==> src/rtl/mem_access_pkg.sv <==
// Shared encodings for the load/store controller: request sizes, FSM states
// and small helpers for byte count and request legality.
package mem_access_pkg;

  localparam logic [1:0] SZ_BYTE = 2'd0;
  localparam logic [1:0] SZ_HALF = 2'd1;
  localparam logic [1:0] SZ_WORD = 2'd2;
  localparam logic [1:0] SZ_RSVD = 2'd3;

  typedef enum logic [1:0] {
    ST_IDLE = 2'd0,
    ST_XFER = 2'd1,
    ST_LAST = 2'd2,
    ST_RESP = 2'd3
  } state_t;

  function automatic logic [2:0] byte_count(input logic [1:0] size);
    case (size)
      SZ_HALF: byte_count = 3'd2;
      SZ_WORD: byte_count = 3'd4;
      default: byte_count = 3'd1;
    endcase
  endfunction

  // Reserved size, or an access that is not naturally aligned.
  function automatic logic is_bad_req(input logic [1:0] size, input logic [1:0] addr_lo);
    case (size)
      SZ_BYTE: is_bad_req = 1'b0;
      SZ_HALF: is_bad_req = addr_lo[0];
      SZ_WORD: is_bad_req = (addr_lo != 2'b00);
      default: is_bad_req = 1'b1;
    endcase
  endfunction

endpackage

==> src/rtl/mem_access_ctrl_load_extend.sv <==
// Combinational size/sign extender from assembled little-endian load data.
// Zero latency, no flow control.
module load_extend
  import mem_access_pkg::*;
(
  input  logic [31:0] raw_dat,
  input  logic [1:0]  size,
  input  logic        sgn,
  output logic [31:0] ext_dat
);

  always_comb begin
    ext_dat = raw_dat;
    case (size)
      SZ_BYTE: ext_dat = {{24{sgn & raw_dat[7]}}, raw_dat[7:0]};
      SZ_HALF: ext_dat = {{16{sgn & raw_dat[15]}}, raw_dat[15:0]};
      default: ext_dat = raw_dat;
    endcase
  end

endmodule

==> src/rtl/mem_access_ctrl.sv <==
// Load/store controller serialising CPU requests into byte-wide memory accesses.
// Latency: store N+1, load N+2, error 1 cycle; response held until resp_ready, one request in flight.
module mem_access_ctrl #(
  parameter int ADDR_W = 10
) (
  input  logic              clk,
  input  logic              rst,
  input  logic              req_valid,
  output logic              req_ready,
  input  logic              req_we,
  input  logic [1:0]        req_size,
  input  logic              req_signed,
  input  logic [31:0]       req_addr,
  input  logic [31:0]       req_wdata,
  output logic              resp_valid,
  input  logic              resp_ready,
  output logic [31:0]       resp_rdata,
  output logic              resp_err,
  output logic              mem_en,
  output logic              mem_we,
  output logic [ADDR_W-1:0] mem_addr,
  output logic [7:0]        mem_wdata,
  input  logic [7:0]        mem_rdata
);
  import mem_access_pkg::*;

  localparam int RD_LAT = 1;

  state_t            state;
  state_t            state_nxt;
  logic [2:0]        cnt;
  logic [2:0]        nbytes;
  logic              we_q;
  logic              sgn_q;
  logic [1:0]        size_q;
  logic [ADDR_W-1:0] addr_q;
  logic [31:0]       wdata_q;
  logic [31:0]       cap_q;
  logic              err_q;

  logic              accept;
  logic              req_bad;
  logic              resp_done;
  logic              cap_en;
  logic [1:0]        cap_lane;
  logic [31:0]       ext_dat;
  logic              unused_addr_hi;

  assign unused_addr_hi = ^req_addr[31:ADDR_W];

  assign accept    = (state == ST_IDLE) && req_valid;
  assign req_bad   = is_bad_req(req_size, req_addr[1:0]);
  assign resp_done = (state == ST_RESP) && resp_ready;
  assign resp_err  = err_q;

  // Read data trails the strobe by RD_LAT, so lane k lands while byte k+1 is on the bus.
  assign cap_en   = !we_q && (((state == ST_XFER) && (cnt >= 3'(RD_LAT))) || (state == ST_LAST));
  assign cap_lane = (state == ST_LAST) ? 2'(nbytes - 3'd1) : 2'(cnt - 3'(RD_LAT));

  always_ff @(posedge clk or negedge rst) begin
    if (!rst) begin
      state <= ST_IDLE;
    end else begin
      state <= state_nxt;
    end
  end

  always_comb begin
    state_nxt  = state;
    req_ready  = 1'b0;
    resp_valid = 1'b0;
    resp_rdata = '0;
    mem_en     = 1'b0;
    mem_we     = 1'b0;
    mem_addr   = '0;
    mem_wdata  = '0;
    case (state)
      ST_IDLE: begin
        req_ready = 1'b1;
        if (req_valid) begin
          state_nxt = req_bad ? ST_RESP : ST_XFER;
        end
      end
      ST_XFER: begin
        mem_en   = 1'b1;
        mem_we   = we_q;
        mem_addr = addr_q + ADDR_W'(cnt);
        if (we_q) begin
          mem_wdata = wdata_q[{cnt[1:0], 3'b000} +: 8];
        end
        if (cnt == nbytes - 3'd1) begin
          state_nxt = we_q ? ST_RESP : ST_LAST;
        end
      end
      ST_LAST: begin
        state_nxt = ST_RESP;
      end
      ST_RESP: begin
        resp_valid = 1'b1;
        if (!we_q && !err_q) begin
          resp_rdata = ext_dat;
        end
        if (resp_ready) begin
          state_nxt = ST_IDLE;
        end
      end
      default: begin
        state_nxt = ST_IDLE;
      end
    endcase
  end

  always_ff @(posedge clk or negedge rst) begin
    if (!rst) begin
      we_q    <= 1'b0;
      sgn_q   <= 1'b0;
      size_q  <= SZ_BYTE;
      addr_q  <= '0;
      wdata_q <= '0;
      nbytes  <= '0;
      cnt     <= '0;
      cap_q   <= '0;
      err_q   <= 1'b0;
    end else if (accept) begin
      we_q    <= req_we;
      sgn_q   <= req_signed;
      size_q  <= req_size;
      addr_q  <= req_addr[ADDR_W-1:0];
      wdata_q <= req_wdata;
      nbytes  <= byte_count(req_size);
      cnt     <= '0;
      cap_q   <= '0;
      err_q   <= req_bad;
    end else begin
      if (state == ST_XFER) begin
        cnt <= cnt + 3'd1;
      end
      if (cap_en) begin
        cap_q[{cap_lane, 3'b000} +: 8] <= mem_rdata;
      end
      if (resp_done) begin
        err_q <= 1'b0;
      end
    end
  end

  load_extend u_load_extend (
    .raw_dat (cap_q),
    .size    (size_q),
    .sgn     (sgn_q),
    .ext_dat (ext_dat)
  );

  a_mem_only_in_xfer: assert property (@(posedge clk) disable iff (!rst)
    (mem_en || mem_we) |-> (state == ST_XFER));
  a_ready_only_idle: assert property (@(posedge clk) disable iff (!rst)
    req_ready |-> !resp_valid);
  a_err_no_mem: assert property (@(posedge clk) disable iff (!rst)
    err_q |-> !mem_en);

endmodule

==> config.mk <==
export PLATFORM = ihp-sg13g2
export DESIGN_NAME = mem_access_ctrl
export DESIGN_NICKNAME = d
export VERILOG_FILES = /design/src/rtl/mem_access_pkg.sv /design/src/rtl/mem_access_ctrl_load_extend.sv /design/src/rtl/mem_access_ctrl.sv
export SDC_FILE = /design/constraint.sdc
export NUM_CORES = 1
export LEC_CHECK = 0
export ABC_AREA = 1
export BUFFER_PORTS_ARGS = -buffer_cell sg13g2_buf_1
export CORE_MARGIN = 22
export CORE_UTILIZATION = 54
export DETAILED_ROUTE_END_ITERATION = 12
export PLACE_DENSITY_LB_ADDON = 0.15
export SETUP_SLACK_MARGIN = 0.2
export SYNTH_ARGS = -nofsm -noshare
export SYNTH_HDL_FRONTEND = slang
export SYNTH_SLANG_ARGS = --single-unit
==> constraint.sdc <==
create_clock -name clk -period 1.3 [get_ports clk]
set_input_delay 0.065 -clock clk [delete_from_list [all_inputs] [get_ports clk]]
set_output_delay 0.065 -clock clk [all_outputs]
set_load 0.03 [all_outputs]
==> ihp-sg13g2_excerpts/config.mk <==
# Some lines of ihp-sg13g2/config.mk
# A value set with ?= is a default, which the design's own settings replace.
export DONT_USE_CELLS += \
sg13g2_lgcp_1 \
sg13g2_sighold \
sg13g2_slgcp_1 \
sg13g2_dfrbp_2
export CORE_MARGIN ?= 17.5
export PLACE_DENSITY ?= 0.65
export MIN_ROUTING_LAYER    ?= Metal2
export MAX_ROUTING_LAYER    ?= Metal5
==> ihp-sg13g2_excerpts/tech.lef <==
# Some lines of ihp-sg13g2/lef/sg13g2_tech.lef
LAYER Metal2
  TYPE ROUTING ;
  DIRECTION VERTICAL ;
  PITCH 0.48 ;
  WIDTH 0.20 ;
END Metal2
LAYER Metal3
  TYPE ROUTING ;
  DIRECTION HORIZONTAL ;
  PITCH 0.42 ;
  WIDTH 0.20 ;
END Metal3
LAYER Metal4
  TYPE ROUTING ;
  DIRECTION VERTICAL ;
  PITCH 0.48 ;
  WIDTH 0.20 ;
END Metal4
LAYER Metal5
  TYPE ROUTING ;
  DIRECTION HORIZONTAL ;
  PITCH 0.42 ;
  WIDTH 0.20 ;
END Metal5
# Some lines of ihp-sg13g2/lef/sg13g2_stdcell.lef
SITE CoreSite
  CLASS CORE ;
  SIZE 0.48 BY 3.78 ;
END CoreSite
==> ihp-sg13g2_excerpts/setRC.tcl <==
# Some lines of ihp-sg13g2/setRC.tcl
# kohm/um and pF/um, for estimates until the routed wires are extracted.
set_layer_rc -layer Metal2 -resistance 2.53519E-03 -capacitance 1.69121E-04
set_layer_rc -layer Metal3 -resistance 1.54329E-03 -capacitance 1.82832E-04
set_layer_rc -layer Metal4 -resistance 6.31424E-04 -capacitance 1.66454E-04
set_layer_rc -layer Metal5 -resistance 6.84051E-04 -capacitance 8.57431E-05
set_wire_rc -signal -resistance 2.07259E-03 -capacitance 1.73072E-04
set_wire_rc -clock -resistance 2.48603E-03 -capacitance 1.44812E-04
==> ihp-sg13g2_excerpts/cells.lib <==
/* Parts of the Liberty data used for synthesis and timing (excerpt, values as in the source). It
   holds, for a selection of cell families, the type with the most instances after synthesis (run
   1). It also covers part of the worst setup path after synthesis (run 1). Delay tables are given
   for some arcs of that path, cut to the rows and columns near its slews and loads. Where several
   tables fit an arc's edges, the slowest sets its delay; tables that set no delay on this path are
   left out. Other cells, attributes and tables are omitted. */
/* ihp-sg13g2/lib/sg13g2_stdcell_typ_1p20V_25C.lib */
library (sg13g2_stdcell_typ_1p20V_25C) {
  delay_model : table_lookup;
  capacitive_load_unit (1,pf);
  leakage_power_unit : "1pW";
  time_unit : "1ns";
  voltage_unit : "1V";
  input_threshold_pct_fall : 50;
  input_threshold_pct_rise : 50;
  nom_temperature : 25;
  nom_voltage : 1.2;
  output_threshold_pct_fall : 50;
  output_threshold_pct_rise : 50;
  slew_lower_threshold_pct_fall : 20;
  slew_lower_threshold_pct_rise : 20;
  slew_upper_threshold_pct_fall : 80;
  slew_upper_threshold_pct_rise : 80;
  operating_conditions (sg13g2_stdcell_typ_1p20V_25C) {
    process : 1;
    temperature : 25;
    voltage : 1.2;
  }
  lu_table_template (TIMING_DELAY_7x7ds1) {
    variable_1 : input_net_transition;
    variable_2 : total_output_net_capacitance;
  }
  cell (sg13g2_a21oi_1) {
    area : 9.072;
    cell_leakage_power : 114.477;
    pin (Y) {
      direction : "output";
      function : "!((A1*A2)+B1)";
      timing () {
        related_pin : "B1";
        timing_sense : negative_unate;
        timing_type : combinational;
        when : "(A1 * !A2)";
        cell_rise (TIMING_DELAY_7x7ds1) {
          index_1 ("0.0966, 0.174, 0.3294");
          index_2 ("0.0234, 0.039, 0.0648");
          values ( \
            "0.213119, 0.303945, 0.453705", \
            "0.246723, 0.338496, 0.488213", \
            "0.306734, 0.407092, 0.56081" \
          );
        }
      }
    }
    pin (A1) {
      direction : "input";
      capacitance : 0.00301392;
    }
    pin (A2) {
      direction : "input";
      capacitance : 0.00304949;
    }
    pin (B1) {
      direction : "input";
      capacitance : 0.00287829;
    }
  }
  cell (sg13g2_dfrbpq_1) {
    area : 48.9888;
    cell_leakage_power : 510.516;
    pin (Q) {
      direction : "output";
      function : "IQ";
      timing () {
        related_pin : "CLK";
        timing_sense : non_unate;
        timing_type : rising_edge;
        cell_rise (TIMING_DELAY_7x7ds1) {
          index_1 ("0.0186, 0.0966");
          index_2 ("0.001, 0.0234");
          values ( \
            "0.156312, 0.221556", \
            "0.193883, 0.259702" \
          );
        }
      }
    }
    pin (CLK) {
      direction : "input";
      capacitance : 0.00276968;
    }
    pin (D) {
      direction : "input";
      capacitance : 0.00141962;
    }
    pin (RESET_B) {
      direction : "input";
      capacitance : 0.00508666;
    }
    ff (IQ,IQN) {
      clear : "RESET_B'";
      clocked_on : "CLK";
      next_state : "D";
    }
  }
  cell (sg13g2_inv_1) {
    area : 5.4432;
    cell_leakage_power : 63.0032;
    pin (Y) {
      direction : "output";
      function : "!(A)";
      timing () {
        related_pin : "A";
        timing_sense : negative_unate;
        timing_type : combinational;
        cell_fall (TIMING_DELAY_7x7ds1) {
          index_1 ("0.0966, 0.174, 0.3294");
          index_2 ("0.001, 0.0234");
          values ( \
            "0.0396842, 0.11785", \
            "0.0504068, 0.151895", \
            "0.0639681, 0.20284" \
          );
        }
      }
    }
    pin (A) {
      direction : "input";
      capacitance : 0.00286745;
    }
  }
  cell (sg13g2_nand2_1) {
    area : 7.2576;
    cell_leakage_power : 81.2456;
    pin (Y) {
      direction : "output";
      function : "!(A*B)";
    }
    pin (A) {
      direction : "input";
      capacitance : 0.00288593;
    }
    pin (B) {
      direction : "input";
      capacitance : 0.00297812;
    }
  }
  cell (sg13g2_nor2_2) {
    area : 10.8864;
    pin (Y) {
      direction : "output";
      function : "!(A+B)";
      timing () {
        related_pin : "B";
        timing_sense : negative_unate;
        timing_type : combinational;
        cell_rise (TIMING_DELAY_7x7ds1) {
          index_1 ("0.0186, 0.0966");
          index_2 ("0.039, 0.0648");
          values ( \
            "0.144975, 0.219761", \
            "0.179925, 0.255235" \
          );
        }
      }
    }
    pin (A) {
      direction : "input";
      capacitance : 0.00580332;
    }
    pin (B) {
      direction : "input";
      capacitance : 0.00560432;
    }
  }
  cell (sg13g2_o21ai_1) {
    area : 9.072;
    cell_leakage_power : 126.64;
    pin (Y) {
      direction : "output";
      function : "!((A1+A2)*B1)";
    }
    pin (A1) {
      direction : "input";
      capacitance : 0.00337155;
    }
    pin (A2) {
      direction : "input";
      capacitance : 0.0033406;
    }
    pin (B1) {
      direction : "input";
      capacitance : 0.00320963;
    }
  }
}
# Word level (Yosys, flattened, before mapping)
# Cells that the tools add are included.
[word_totals]
register_bits = 87
inputBits = 80
output_inout_bits = 55
elab_cells = 73
[classes]
add_sub_neg = 5
n_lt_le_gt_ge = 1
n_eq_ne = 10
shifts = 3
n_mux = 26
bitwise = 2
reduce_logical = 16
[ops]
columns = ["cell", "count"]
rows = [
  ["32-bit two-way mux", 4],
  ["32-bit one-hot mux with 2 select lines", 1],
  ["32-bit bitwise mux", 1],
  ["8-bit by 7-bit variable shift with 32-bit output, first input constant", 1],
  ["32-bit by 6-bit indexed part select with 8-bit output", 1],
  ["8-bit by 7-bit indexed part select with 32-bit output", 1],
  ["8-bit two-way mux", 2],
  ["10-bit by 3-bit adder with 10-bit output", 1],
  ["10-bit two-way mux", 1],
  ["2-bit two-way mux", 5],
  ["2-bit one-hot mux with 4 select lines", 1],
  ["2-bit nonzero test", 4],
  ["1-bit two-way mux", 7],
  ["5-bit negator with 7-bit output", 1],
  ["2-bit by 1-bit == test with 1-bit output, second input constant", 3],
  ["2-bit == test, second input constant", 3],
  ["2-bit zero test", 3],
  ["3-bit two-way mux", 2],
  ["3-bit one-hot mux with 2 select lines", 1],
  ["1-bit logical AND", 5],
  ["2-bit != test, second input constant", 2],
  ["3-bit by 1-bit adder with 3-bit output, second input constant", 1],
  ["3-bit == test", 1],
  ["3-bit by 1-bit >= comparator with 1-bit output, second input constant", 1],
  ["8 further kinds", 10],
]

# Logic depth before layout (Yosys ltp)
# Gate-level depths: netlist (run 1).
[logic_depth]
ltp_word = 7
ltp_mapped = 11
mapped_depth_nobuf = 10

# Hierarchy
# From an unflattened synthesis (run 1), not the netlist that was laid out.
[unflattened]
hier_cells = 559
area_unflattened_um2 = 8445.9
[modules_own_cells]
columns = ["mod", "n_inst", "cells_each", "area_each_um2", "seq_area_each_um2"]
rows = [
  ["mem_access_ctrl", 1, 492, 7905.2, 4262.0],
  ["load_extend", 1, 67, 540.7, 0.0],
]

# Worst setup path after synthesis (run 1)
# Ideal clock, no wire load.
[synth_timing]
path_kind = "register to output"
start = "register state[0]"
end = "output port mem_wdata[0]"
t_arrival_ns = 1.221
t_required_ns = 1.235
slack_ns = 0.014
path_stages_with_launch = 7
n_path_buf = 0
cell_sequence = "dfrbpq_1 -> inv_4 -> nor2_2 -> inv_1 -> nor2_1 -> inv_1 -> a21oi_1"
[synth_via]
elab_chain_len = 2
[synth_rtl]
columns = ["element", "line_no", "rtl"]
rows = [
  ["start: declaration", "mem_access_ctrl.sv:29", "state_t state;"],
  ["start signal: assignment", "mem_access_ctrl.sv:64", "state <= state_nxt;"],
  ["2-bit by 1-bit == test with 1-bit output", "mem_access_ctrl.sv:77", "case (state)"],
  ["8-bit two-way mux", "mem_access_ctrl.sv:77", ""],
  ["end: declaration", "mem_access_ctrl.sv:22", "output logic [7:0] mem_wdata,"],
]
# Every way passes these cells.

# Worst setup path in the final report (run 1)
[layout_timing]
start = "register addr_q[0]"
end = "output port mem_addr[8]"
[layout_via]
elab_chain_len = 2
[layout_rtl]
columns = ["element", "line_no", "rtl"]
rows = [
  ["start: declaration", "mem_access_ctrl.sv:36", "logic [ADDR_W-1:0] addr_q;"],
  ["start signal: assignment", "mem_access_ctrl.sv:128", "addr_q <= req_addr[ADDR_W-1:0];"],
  ["10-bit by 3-bit adder with 10-bit output", "mem_access_ctrl.sv:87", "mem_addr = addr_q + ADDR_W'(cnt);"],
  ["10-bit two-way mux", "mem_access_ctrl.sv:77", ""],
  ["end: declaration", "mem_access_ctrl.sv:21", "output logic [ADDR_W-1:0] mem_addr,"],
]
# Every way passes these cells.

# The excerpt's cells in the synthesized netlist (run 1)
[synth_cell_usage]
columns = ["cell", "count", "total_area_um2"]
rows = [
  ["dfrbpq_1", 87, 4262.0],
  ["inv_1", 80, 435.5],
  ["nand2_1", 75, 544.3],
  ["o21ai_1", 58, 526.2],
  ["a21oi_1", 57, 517.1],
  ["nor2_2", 5, 54.4],
  ["other types (26)", 175, 1950.4],
  ["total", 537, 8289.9],
]

# Slew, load and delay along the worst setup path after synthesis (run 1)
# Ideal clock, no wire load.
[synth_path_start]
path_kind = "register to output"
launch_clock_arrival_ns = 0.0000
[synth_path_arcs]
columns = ["cell", "pins", "edges", "input_slew_ns", "load_cap_pF", "arc_delay_ns", "t_out_ns"]
rows = [
  ["dfrbpq_1", "CLK -> Q", "rise -> rise", 0.0000, 0.0174, 0.1949, 0.1949],
  ["inv_4", "A -> Y", "rise -> fall", 0.0800, 0.0142, 0.0400, 0.2349],
  ["nor2_2", "B -> Y", "fall -> rise", 0.0273, 0.0489, 0.1777, 0.4126],
  ["inv_1", "A -> Y", "rise -> fall", 0.2166, 0.0079, 0.0885, 0.5010],
  ["nor2_1", "B -> Y", "fall -> rise", 0.0646, 0.0359, 0.2611, 0.7622],
  ["inv_1", "A -> Y", "rise -> fall", 0.3083, 0.0225, 0.1903, 0.9525],
  ["a21oi_1", "B1 -> Y", "fall -> rise", 0.1364, 0.0300, 0.2690, 1.2215],
]
[synth_path_end]
t_arrival_ns = 1.2215
t_required_ns = 1.2350
slack_ns = 0.0135

==> results.md, run 1 <==
* Status: finished with violations
* Violated checks: max-fanout violations, negative setup slack
* Xor-xnor portion of the synthesized cell area at 0.7004%
* Wire per inst at 36.19 um
* CTS sink cnt at 87
* Compound-Gate Fraction of Synth Area at around 14%
* Metal3 WL at 11,240 um
* Post-synth cell types at 32
* Metal2 WL at between 15,000 and 20,000 um
* Worst reg2reg path endpoint: state[0]
* Tcrit/Tclk final at 140.7%
* Max Buffers Root-to-Sink at 2
* Worst VDD drop at ~0.025 V
* Part of the power in the clock network at approximately 11%
* Synth warn at 1
* Mapped Area at around 0.0083 mm2
* Metal4 WL at approximately 4300 um
* Final net count at 948
* Drt first pass iters at 4
* Pint at between 0.01 and 0.015 W
* Layout area overhead at 74.28%
* Pre-CTS setup slack at approximately 0.018 ns
* CP Class: reg2out
* Register-to-Register Path Depth at 16
* Mux cell area share after synthesis at about 6.6%
* Startpoint types: flip-flop
* Num CTS Buffers at 17
* Critical-path maximum fanout at 4
* Die ar. at between 0.02 and 0.03 mm2
* Area of the multi-input gates at about 0.0038 mm2
* Arrival time worst endpoint at 1.76 ns
* Worst setup startpoint: addr_q[0]
* P_leak at 256.8 nW
* Final critical-path required period at between 1.5 and 2 ns
* Clk root buf: buf_4
* Initial antenna violation count at 0
* Final setup fails at 85
* First-pass GRT wire length at 34,500 um
* Via density at ~6.7
* Sw Share at between 30% and 40%
* Worst reg2reg setup slack at -0.24 ns
* Top sig layer: Metal5
* GR Overflow Total at 0
* Normalized max-slew margin at between 90% and 100%
* Worst setup margin at -0.5288 ns
* Simple-Gate Fraction of Synth Area at about a fifth
* Largest family of logic cells by synthesized area: simple AND/OR/NAND/NOR gates
* Initial DRC count at between 500 and 600
* Port Buffers at between 100 and 150
* NetSw at 0.005755 W
* Htree depth at 4
* Reg2reg start: state[1]
* Slew @ Worst Pin at approximately 0.25 ns
* Combinational share of power at around 52%
* Largest net degree at the start of global routing at 17
* Syn Inst Count at ~540
* Clock-pin slew on the worst setup and hold paths at 0.04 ns
* Final Power at around 0.016 W
* Starting Density at 55.56%
* CTS tree: built
* Worst skew pair latency at between 0.3 and 0.4 ns
* Share of cells above drive strength 1 at 37.05%
* Pwr dens at ~1100 mW/mm2
* FF/Latch Area at 0.004277 mm2
* Most used cell along the critical path: nand2_2
* Final Routed Wirelength at around 32,000 um
* Die Width at between 150 and 200 um
* RSZ-0062 raised after global routing: yes
* Post-DRT Antenna Nets at 0
* CP required at between 1 and 1.5 ns
* Die Span Y at 167.9 um
* Seq/Total Area, Yosys at 51.41%
* Final setup skew at roughly 0.0064 ns
* GPL Wtd Cong at 0.5455
* Sequential share of power at around 37%
* Final core occ at 96.83%
* # DRC at 0
* Vias in the first global route at between 4,000 and 5,000
* Syn Area/Cell at around 15 um2
* Worst setup EP type: output port
* Post-synthesis register bit count at 87
* Vias post-DR at 5,936
* Final Slew Violations at 0
* Hold Vio Cnt, Final at 0
* Row cnt at 32
* Crit-path cells: nand2_2 -> buf_1 -> o21ai_1 -> nand2_2 -> nand2_2 -> nand4_1 -> buf_2 -> nor3_2 -> buf_1 -> o21ai_1 -> nor2b_2 -> buf_8
* Fill count at about 180
* CP endpoint: mem_addr[8]
* Hold crit path type: in2async
* Max-fanout violation count at 1
* Slowest-stage cell, CP: dfrbpq_2
* Max Cap Violations at 0
* CP max stage delay at ~0.20 ns
* IO Pins at 135
* Synth Net Count at 617
* GRT Overall Usage at a little over a tenth
* Core footprint at around 0.015 mm2
* Fmax at 0.5468 GHz
* Half-perimeter wire length after placement at about 14,000 um
* # Taps at 0
* N_diodes at 0
==> worst max-delay path, delay by kind of cell, from the launching register on <==
| kind | cells | cell delay, ns |
|---|---|---|
| AOI/OAI and AO/OA | 2 | 0.24 |
| and+or+nand+nor | 6 | 0.52 |
| DFF | 1 | 0.20 |
| buffers and inverters | 4 | 0.45 |
==> layer usage <==
layer | vias to the layer above | global-route usage [%]
Metal2 | 2882 | 30.86
Metal3 | 570 | 13.79
Metal4 | 15 | 0.4977
Metal1 | 2469 | -
Metal5 | - | 0
==> worst min path at each step <==
stage                     cells after the start     endpoint          from  slack [ns]
after CTS                                     5    cap_q[18]  mem_rdata[2]       0.003
after global routing                          1  wdata_q[20]           rst        0.03
final                                         1  wdata_q[20]           rst        0.06
after global placement                        3    addr_q[7]   req_addr[7]        0.24
after floorplan                               0    addr_q[0]           rst        0.16
after detailed placement                      3         we_q        req_we        0.25
==> cell usage in the layout (no fill, tap or decap), types with 8 or more instances in the layout <==
| cell type | instances |
|---|---|
| buf_1 | 142 |
| buf_8 | 105 |
| dfrbpq_1 | 79 |
| inv_1 | 78 |
| o21ai_1 | 58 |
| dlygate4sd3_1 | 50 |
| nand2_1 | 44 |
| a21oi_2 | 43 |
| nor2_2 | 39 |
| nand2_2 | 36 |
| mux2_1 | 30 |
| buf_2 | 30 |
| buf_16 | 23 |
| nand2b_1 | 19 |
| a21oi_1 | 19 |
| nor3_2 | 17 |
| nor2_1 | 12 |
| nand3_1 | 10 |
| buf_4 | 9 |
| dfrbpq_2 | 8 |
==> cells by family (layout without fill, tap and decap cells) <==
kind of cell	after synthesis	in the layout
mux	30	30
xor+xnor	4	4
buf+inv	107	450
simple gates	186	186
compound gates	123	123
flops	87	87
==> timing repair <==
item,CTS,global route
hold buffers,50,0
setup endpoints to repair,120,133
setup buffers,60,45
pin swaps,49,39
resized for setup,301,130
endpoints found under the hold margin,56,0
==> through the flow <==
step | instances | instance area [um2] | setup TNS (ns) | hold slack (ns)
global placement | 694 | 9546 | 0 | 0.2421
floorplan | 537 | 8453 | 0 | 0.1620
global route | 880 | 14450 | -17.43 | 0.03274
CTS | 835 | 13020 | -1.609 | 0.002906
finish | 880 | 14450 | -11.02 | 0.05991
detailed placement | 694 | 9546 | 0 | 0.2457
==> power by group through the flow <==
| stage | registers (W) | clock network, W | logic, W |
|---|---|---|---|
| after floorplan | 0.00571 | 0 | 0.00316 |
| after global placement | 0.00580 | 0 | 0.00403 |
| after detailed placement | 0.00583 | 0 | 0.00413 |
| after CTS | 0.00581 | 0.00172 | 0.00638 |
| after global routing | 0.00605 | 0.00190 | 0.00899 |
| final | 0.00599 | 0.00182 | 0.00856 |
==> cell type report <==
class | instances | area share [%]
clock inverters | 9 | 0.3391
repair buffers | 337 | 36.97
flip-flops and latches | 87 | 29.60
multi-input cells | 343 | 26.48
inverters | 82 | 3.642
clock buffers | 22 | 2.964
==> state kept, by name (all words and copies together) (netlist names) <==
register and flops:
nbytes 3, state 2, sgn_q 1, we_q 1, cnt 3, addr_q 10, resp_err 1, size_q 2
wdata_q 32, cap_q 32
==> synth_stat cells, drive strengths merged <==
master / instances / area (um2)
nand3: 10 / 90.72
buf: 25 / 259.5
nand4: 1 / 10.89
mux2: 30 / 544.3
xnor2: 3 / 43.55
nor2b: 3 / 30.84
nand2b: 20 / 186.9
o21ai: 58 / 526.2
xor2: 1 / 14.52
and3: 1 / 12.70
nand3b: 1 / 12.70
and2: 1 / 9.072
a21oi: 62 / 589.7
a22oi: 2 / 21.70
nand2: 80 / 598.8
a21o: 1 / 12.70
nor2: 51 / 388.3
nor3: 18 / 221.4
inv: 82 / 453.6
dfrbpq: 87 / 4262
Power figures use the tool's default switching activity.
==> run 2: changes to the inputs <==
--- a/config.mk
+++ b/config.mk
@@ -12,3 +12,3 @@
 export DETAILED_ROUTE_END_ITERATION = 12
-export PLACE_DENSITY_LB_ADDON = 0.15
+export PLACE_DENSITY = 0.83
 export SETUP_SLACK_MARGIN = 0.2
--- a/constraint.sdc
+++ b/constraint.sdc
@@ -3,2 +3,2 @@
 set_output_delay 0.065 -clock clk [all_outputs]
-set_load 0.03 [all_outputs]
+set_load 0.02 [all_outputs]
==> results.md, run 2 (same netlist as run 1, synthesis figures left out) <==
* Share of cells above drive strength 1 at 36.87% (-0.18 points)
* Fill count at 226 (+28%)
* Status: finished with violations
* Max Cap Violations at 0 (unchanged)
* Final setup skew at 0.01205 ns (+0.005638 ns)
* Max Buffers Root-to-Sink at 2 (unchanged)
* Clk root buf: buf_4
* Metal3 WL at 11,760 um (+4.6%)
* Slew @ Worst Pin at 0.3466 ns (+0.09756 ns)
* Register-to-Register Path Depth at 11 (-5)
* Worst setup margin at -0.5343 ns (-0.005523 ns)
* Port Buffers at 112 (unchanged)
* CTS sink cnt at 87 (unchanged)
* Starting Density at 55.56% (unchanged)
* Clock-pin slew on the worst setup and hold paths at 0.04 ns (about the same)
* Area of the multi-input gates at 0.003854 mm2 (+0.71%)
* Normalized max-slew margin at 86.18% (-3.9 points)
* FF/Latch Area at 0.004278 mm2 (about the same)
* Final Power at 0.01606 W (-1.9%)
* Worst skew pair latency at 0.35 ns (about the same)
* Largest net degree at the start of global routing at 17 (unchanged)
* CP endpoint: mem_addr[5]
* Metal4 WL at 5042 um (+17%)
* Die Span Y at 167.9 um (unchanged)
* Final net count at 916 (-3.4%)
* Htree depth at 4 (unchanged)
* Largest regs: cap_q x32, wdata_q x32, addr_q x10
* CP Class: reg2out
* Worst reg2reg setup slack at -0.09 ns (+0.15 ns)
* Startpoint types: flip-flop
* Most frequent cells in the layout: 127 x buf_1, 91 x buf_8, 78 x inv_1, 78 x dfrbpq_1, 58 x o21ai_1
* Final TNS setup at -5.853 ns (+5.166 ns)
* Initial antenna violation count at 0 (unchanged)
* Final setup fails at 78 (-8.2%)
* Violated checks: max-fanout violations, negative setup slack
* Worst hold slack at 0.05677 ns (-0.003144 ns)
* Row cnt at 32 (unchanged)
* IO Pins at 135 (unchanged)
* Pwr dens at 1148 mW/mm2 (+1.3%)
* Hold crit path type: in2reg
* First-pass GRT wire length at 36,610 um (+6.1%)
* Worst hold start: mem_rdata[5]
* Hold Vio Cnt, Final at 0 (unchanged)
* Core footprint at 0.01492 mm2 (unchanged)
* Arrival time worst endpoint at 1.77 ns (about the same)
* Worst reg2reg path endpoint: cap_q[9]
* Commonest non-fill, non-tap cell in the layout: buf_1
* Critical-path maximum fanout at 3 (-1)
* Die ar. at 0.02819 mm2 (unchanged)
* Half-perimeter wire length after placement at 14,080 um (+4.2%)
* GRT Overall Usage at 11.61% (+0.86 points)
* Via density at 6.925 (+2.7%)
* Post-DRT Antenna Nets at 0 (unchanged)
* Final critical-path required period at 1.834 ns (+0.005523 ns)
* P_leak at 269.8 nW (+5.1%)
* Final Slew Violations at 0 (unchanged)
* Final Routed Wirelength at 32,900 um (+3.3%)
* RSZ-0062 raised after global routing: yes
* CP required at 1.24 ns (about the same)
* Placed Instances at 687 (-1.0%)
* Layout area overhead at 68.81%
* Tcrit/Tclk final at 141.1% (+0.42 points)
* Worst VDD drop at 0.01984 V (-21%)
* Worst setup EP type: output port
* GPL Wtd Cong at 0.5652 (+3.6%)
* Wire per inst at 38.75 um (+7.1%)
* Metal2 WL at 16,020 um (-1.3%)
* Fmax at 0.5452 GHz (-0.30%)
* # DRC at 0 (unchanged)
* Fin cells at 849 (-3.5%)
* Final core occ at 93.79% (-3.0 points)
* # Taps at 0 (unchanged)
* N_diodes at 0 (unchanged)
* Top sig layer: Metal5
* Initial DRC count at 683 (+21%)
* Worst setup startpoint: addr_q[1]
* GR Overflow Total at 0 (unchanged)
* Num CTS Buffers at 17 (unchanged)
* Max-fanout violation count at 1 (unchanged)
* Reg2reg start: state[1]
* CTS tree: built
* Drt first pass iters at 5 (+1)
* Vias in the first global route at 5,007 (+3.8%)
* Die Width at 167.9 um (unchanged)
* Vias post-DR at 5,879 (-0.96%)
[run 2: cell count changes in the layout (fill, tap and decap cells not counted), moves of 4 or more]
| cell | previous run | this run |
|---|---|---|
| nand2_1 | 44 | 48 |
| a21oi_2 | 43 | 47 |
| buf_4 | 9 | 3 |
| nand2_2 | 36 | 32 |
| buf_1 | 142 | 127 |
| a21oi_1 | 19 | 15 |
| buf_8 | 105 | 91 |
[run 2: layer usage]
metal | track usage [%] | up-vias
Metal5 | 0 | -
Metal4 | 1.349 | 14
Metal3 | 15.80 | 619
Metal2 | 31.32 | 2832
Metal1 | - | 2414
[run 2: per-stage QoR]
stage          setup WS [ns]  instance area [um2]
3_3_place_gp         0.06617                 9390
6_report             -0.5343                13990
3_5_place_dp         0.01624                 9390
2_1_floorplan         0.1270                 8314
5_1_grt              -0.6331                13990
4_1_cts              -0.2859                12600
[run 2: layout make-up]
| cell class | count | area share [%] |
|---|---|---|
| sequential | 87 | 30.57 |
| timing repair buffer | 305 | 34.72 |
| multi-input combinational | 343 | 27.54 |
| clock inverter | 9 | 0.3501 |
| inverter | 82 | 3.708 |
| clock buffer | 23 | 3.112 |
[run 2: power by group]
part / switching [W] / internal, W
clock: 0.000858 / 0.00100
combinational: 0.00417 / 0.00402
sequential: 0.000643 / 0.00537
total: 0.00567 / 0.0104
[run 2: timing repair]
action | CTS | global route
resized for setup | 243 | 152
endpoints found under the hold margin | 60 | 0
pin swaps | 36 | 49
setup buffers | 40 | 38
setup endpoints to repair | 125 | 134
hold buffers | 52 | 0
[run 2: how the worst min path moves through the flow]
stage / endpoint / depth (start not counted)
final: cap_q[13] / 5
after global placement: wdata_q[21] / 3
after floorplan: addr_q[0] / 0
after CTS: cap_q[11] / 5
after global routing: cap_q[13] / 5
after detailed placement: addr_q[7] / 3
[run 2: critical path, cell delays in order (launching register included)]
cell      delay, ns
dfrbpq_2       0.23
nor2_2         0.08
o21ai_1        0.15
nand2_2        0.08
nand2_2        0.05
buf_1          0.08
buf_1          0.08
buf_2          0.09
nand2_2        0.06
inv_2          0.05
nand2_2        0.07
inv_2          0.06
nor2_2         0.05
nor3_2         0.14
buf_2          0.16
==> run 3: changes to the inputs <==
Settings changed: TNS_END_PERCENT from default to 1.
==> results.md, run 3 (same netlist as run 1, synthesis figures left out) <==
* Final net count at 851 (-7.1%)
* Layout area overhead at 33.49%
* Worst setup EP type: output port
* Worst VDD drop at 0.02143 V (+8.0%)
* GPL Wtd Cong at 0.5641 (-0.19%)
* Final setup fails at 15 (-81%)
* Sw Share at 31.57% (-3.7 points)
* Critical-path maximum fanout at 4 (+1)
* Combinational share of power at 37.3% (-14 points)
* Final Power at 0.01199 W (-25%)
* Startpoint types: flip-flop
* Final setup skew at 0.003068 ns (-0.008979 ns)
* Post-DRT Antenna Nets at 0 (unchanged)
* Drt first pass iters at 4 (-1)
* Sequential share of power at 48.9% (+11 points)
* Violated checks: max-fanout violations, negative setup slack
* Die ar. at 0.02819 mm2 (unchanged)
* Largest regs: cap_q x32, wdata_q x32, addr_q x10
* Core footprint at 0.01492 mm2 (unchanged)
* Vias post-DR at 4,640 (-21%)
* # DRC at 0 (unchanged)
* Max-fanout violation count at 1 (unchanged)
* Part of the power in the clock network at 13.9% (+2.3 points)
* Status: finished with violations
* NetSw at 0.003784 W (-33%)
* Slowest-stage cell, CP: dfrbpq_2
* CTS sink cnt at 87 (unchanged)
* Num CTS Buffers at 17 (unchanged)
* Pint at 0.008202 W (-21%)
* Max Buffers Root-to-Sink at 2 (unchanged)
* First-pass GRT wire length at 30,720 um (-16%)
* Row cnt at 32 (unchanged)
* P_leak at 338.1 nW (+25%)
* Wire per inst at 26.35 um (-32%)
* Hold crit path type: in2reg
* Hold Vio Cnt, Final at 0 (unchanged)
* Slew @ Worst Pin at 0.2217 ns (-0.1249 ns)
* Final Routed Wirelength at 20,500 um (-38%)
* Arrival time worst endpoint at 1.57 ns (-0.20 ns)
* RSZ-0062 raised after global routing: yes
* CP Class: reg2out
* Worst skew pair latency at 0.34 ns (about the same)
* Die Span Y at 167.9 um (unchanged)
* CTS tree: built
* Max Cap Violations at 0 (unchanged)
* N_diodes at 0 (unchanged)
* Crit-path cells: nand2_2 -> o21ai_1 -> nand2_2 -> nand2_2 -> nand4_1 -> buf_2 -> nor3_2 -> buf_1 -> nand3_1 -> nand2_1 -> nor2b_2 -> buf_8
* Die Width at 167.9 um (unchanged)
* CP bufs+invs at 3 (-3)
* Final critical-path required period at 1.638 ns (-0.1967 ns)
* Vias in the first global route at 4,513 (-9.9%)
* Initial DRC count at 291 (-57%)
* Most frequent cells in the layout: 94 x buf_1, 85 x inv_1, 80 x buf_2
* Worst hold slack at 0.01948 ns (-0.03729 ns)
* Final Slew Violations at 0 (unchanged)
* GRT Overall Usage at 9.641% (-2.0 points)
* Initial antenna violation count at 0 (unchanged)
* CP top delay family: simple AND/OR/NAND/NOR gates
* Pwr dens at 1083 mW/mm2 (-5.6%)
* CP required at 1.24 ns (about the same)
* Port Buffers at 112 (unchanged)
* Clk root buf: buf_4
* Normalized max-slew margin at 91.16% (+5.0 points)
* GR Overflow Total at 0 (unchanged)
* Largest net degree at the start of global routing at 17 (unchanged)
* Tcrit/Tclk final at 126.0% (-15 points)
* Via density at 5.964 (-14%)
* Starting Density at 55.56% (unchanged)
* Clock-pin slew on the worst setup and hold paths at 0.04 ns (about the same)
* Fmax at 0.6106 GHz (+12%)
* IO Pins at 135 (unchanged)
* Commonest non-fill, non-tap cell in the layout: buf_1
* Worst setup margin at -0.3376 ns (+0.1967 ns)
* CP max stage delay at 0.19 ns (-0.04 ns)
* # Taps at 0 (unchanged)
* Htree depth at 4 (unchanged)
* Share of cells above drive strength 1 at 21.21% (-16 points)
* Most used cell along the critical path: nand2_2
* Half-perimeter wire length after placement at 14,050 um (-0.23%)
## run 3: metal layers
metal | share of wire, % | track usage (%) | vias up | wire, um
Metal1 | - | - | 2264 | -
Metal2 | 52 | 25.51 | 2183 | 10610
Metal3 | 42 | 14.15 | 191 | 8648
Metal4 | 6.0 | 0.2890 | 2 | 1238
Metal5 | 0.0098 | 0 | - | 2
## run 3: layout make-up
type | count | area (um2)
inverter | 82 | 464.5
clock inverter | 9 | 48.99
fill | 610 | 3856
sequential | 87 | 4277
clock buffer | 17 | 391.9
multi-input combinational | 343 | 3395
timing repair buffer | 240 | 2489
## run 3: metrics by stage
stage / TNS (ns) / instance area, um2 / cells / worst slack [ns] / util (%)
2_1_floorplan: 0 / 8294 / 537 / 0.1012 / -
5_1_grt: -6.852 / 11070 / 778 / -0.5074 / 74.16
6_report: -2.594 / 11070 / 778 / -0.3376 / 74.16
3_5_place_dp: -0.006757 / 9370 / 687 / -0.006757 / 62.79
3_3_place_gp: 0 / 9370 / 687 / 0.07927 / 62.79
4_1_cts: -5.140 / 10860 / 772 / -0.3181 / 72.77
## run 3: worst paths after layout
check	startpoint	to	slack, ns	cells after the start
max in group asynchronous	rst	cap_q[15]	0.83	3
min reg2reg	wdata_q[22]	wdata_q[22]	0.29	2
max	cnt[0]	mem_addr[9]	-0.34	12
min	mem_rdata[3]	cap_q[11]	0.02	5
min in group asynchronous	rst	wdata_q[3]	0.07	1
max reg2reg	state[1]	cap_q[6]	0.07	9
## run 3: power by group through the flow
| stage | registers, W | logic, W | clock network, W |
|---|---|---|---|
| floorplan | 0.00569 | 0.00289 | 0 |
| global placement | 0.00580 | 0.00376 | 0 |
| detailed placement | 0.00585 | 0.00391 | 0 |
| CTS | 0.00582 | 0.00422 | 0.00168 |
| global route | 0.00594 | 0.00494 | 0.00178 |
| finish | 0.00586 | 0.00447 | 0.00166 |
## run 3: timing repair
item / in CTS / in global routing
hold endpoints to repair: 68 / 1
setup endpoints to repair: 116 / 126
pin swaps: 15 / 12
resized for setup: 61 / 52
hold buffers: 52 / 1
setup buffers: 7 / 5
## run 3: worst reg2reg max path: stages, from the launching register on
cell      delay, ns
dfrbpq_2       0.21
nor2_2         0.10
nand2_2        0.11
nand2_1        0.07
o21ai_1        0.09
buf_8          0.10
buf_2          0.11
nor3_2         0.17
nand2_1        0.09
o21ai_1        0.05
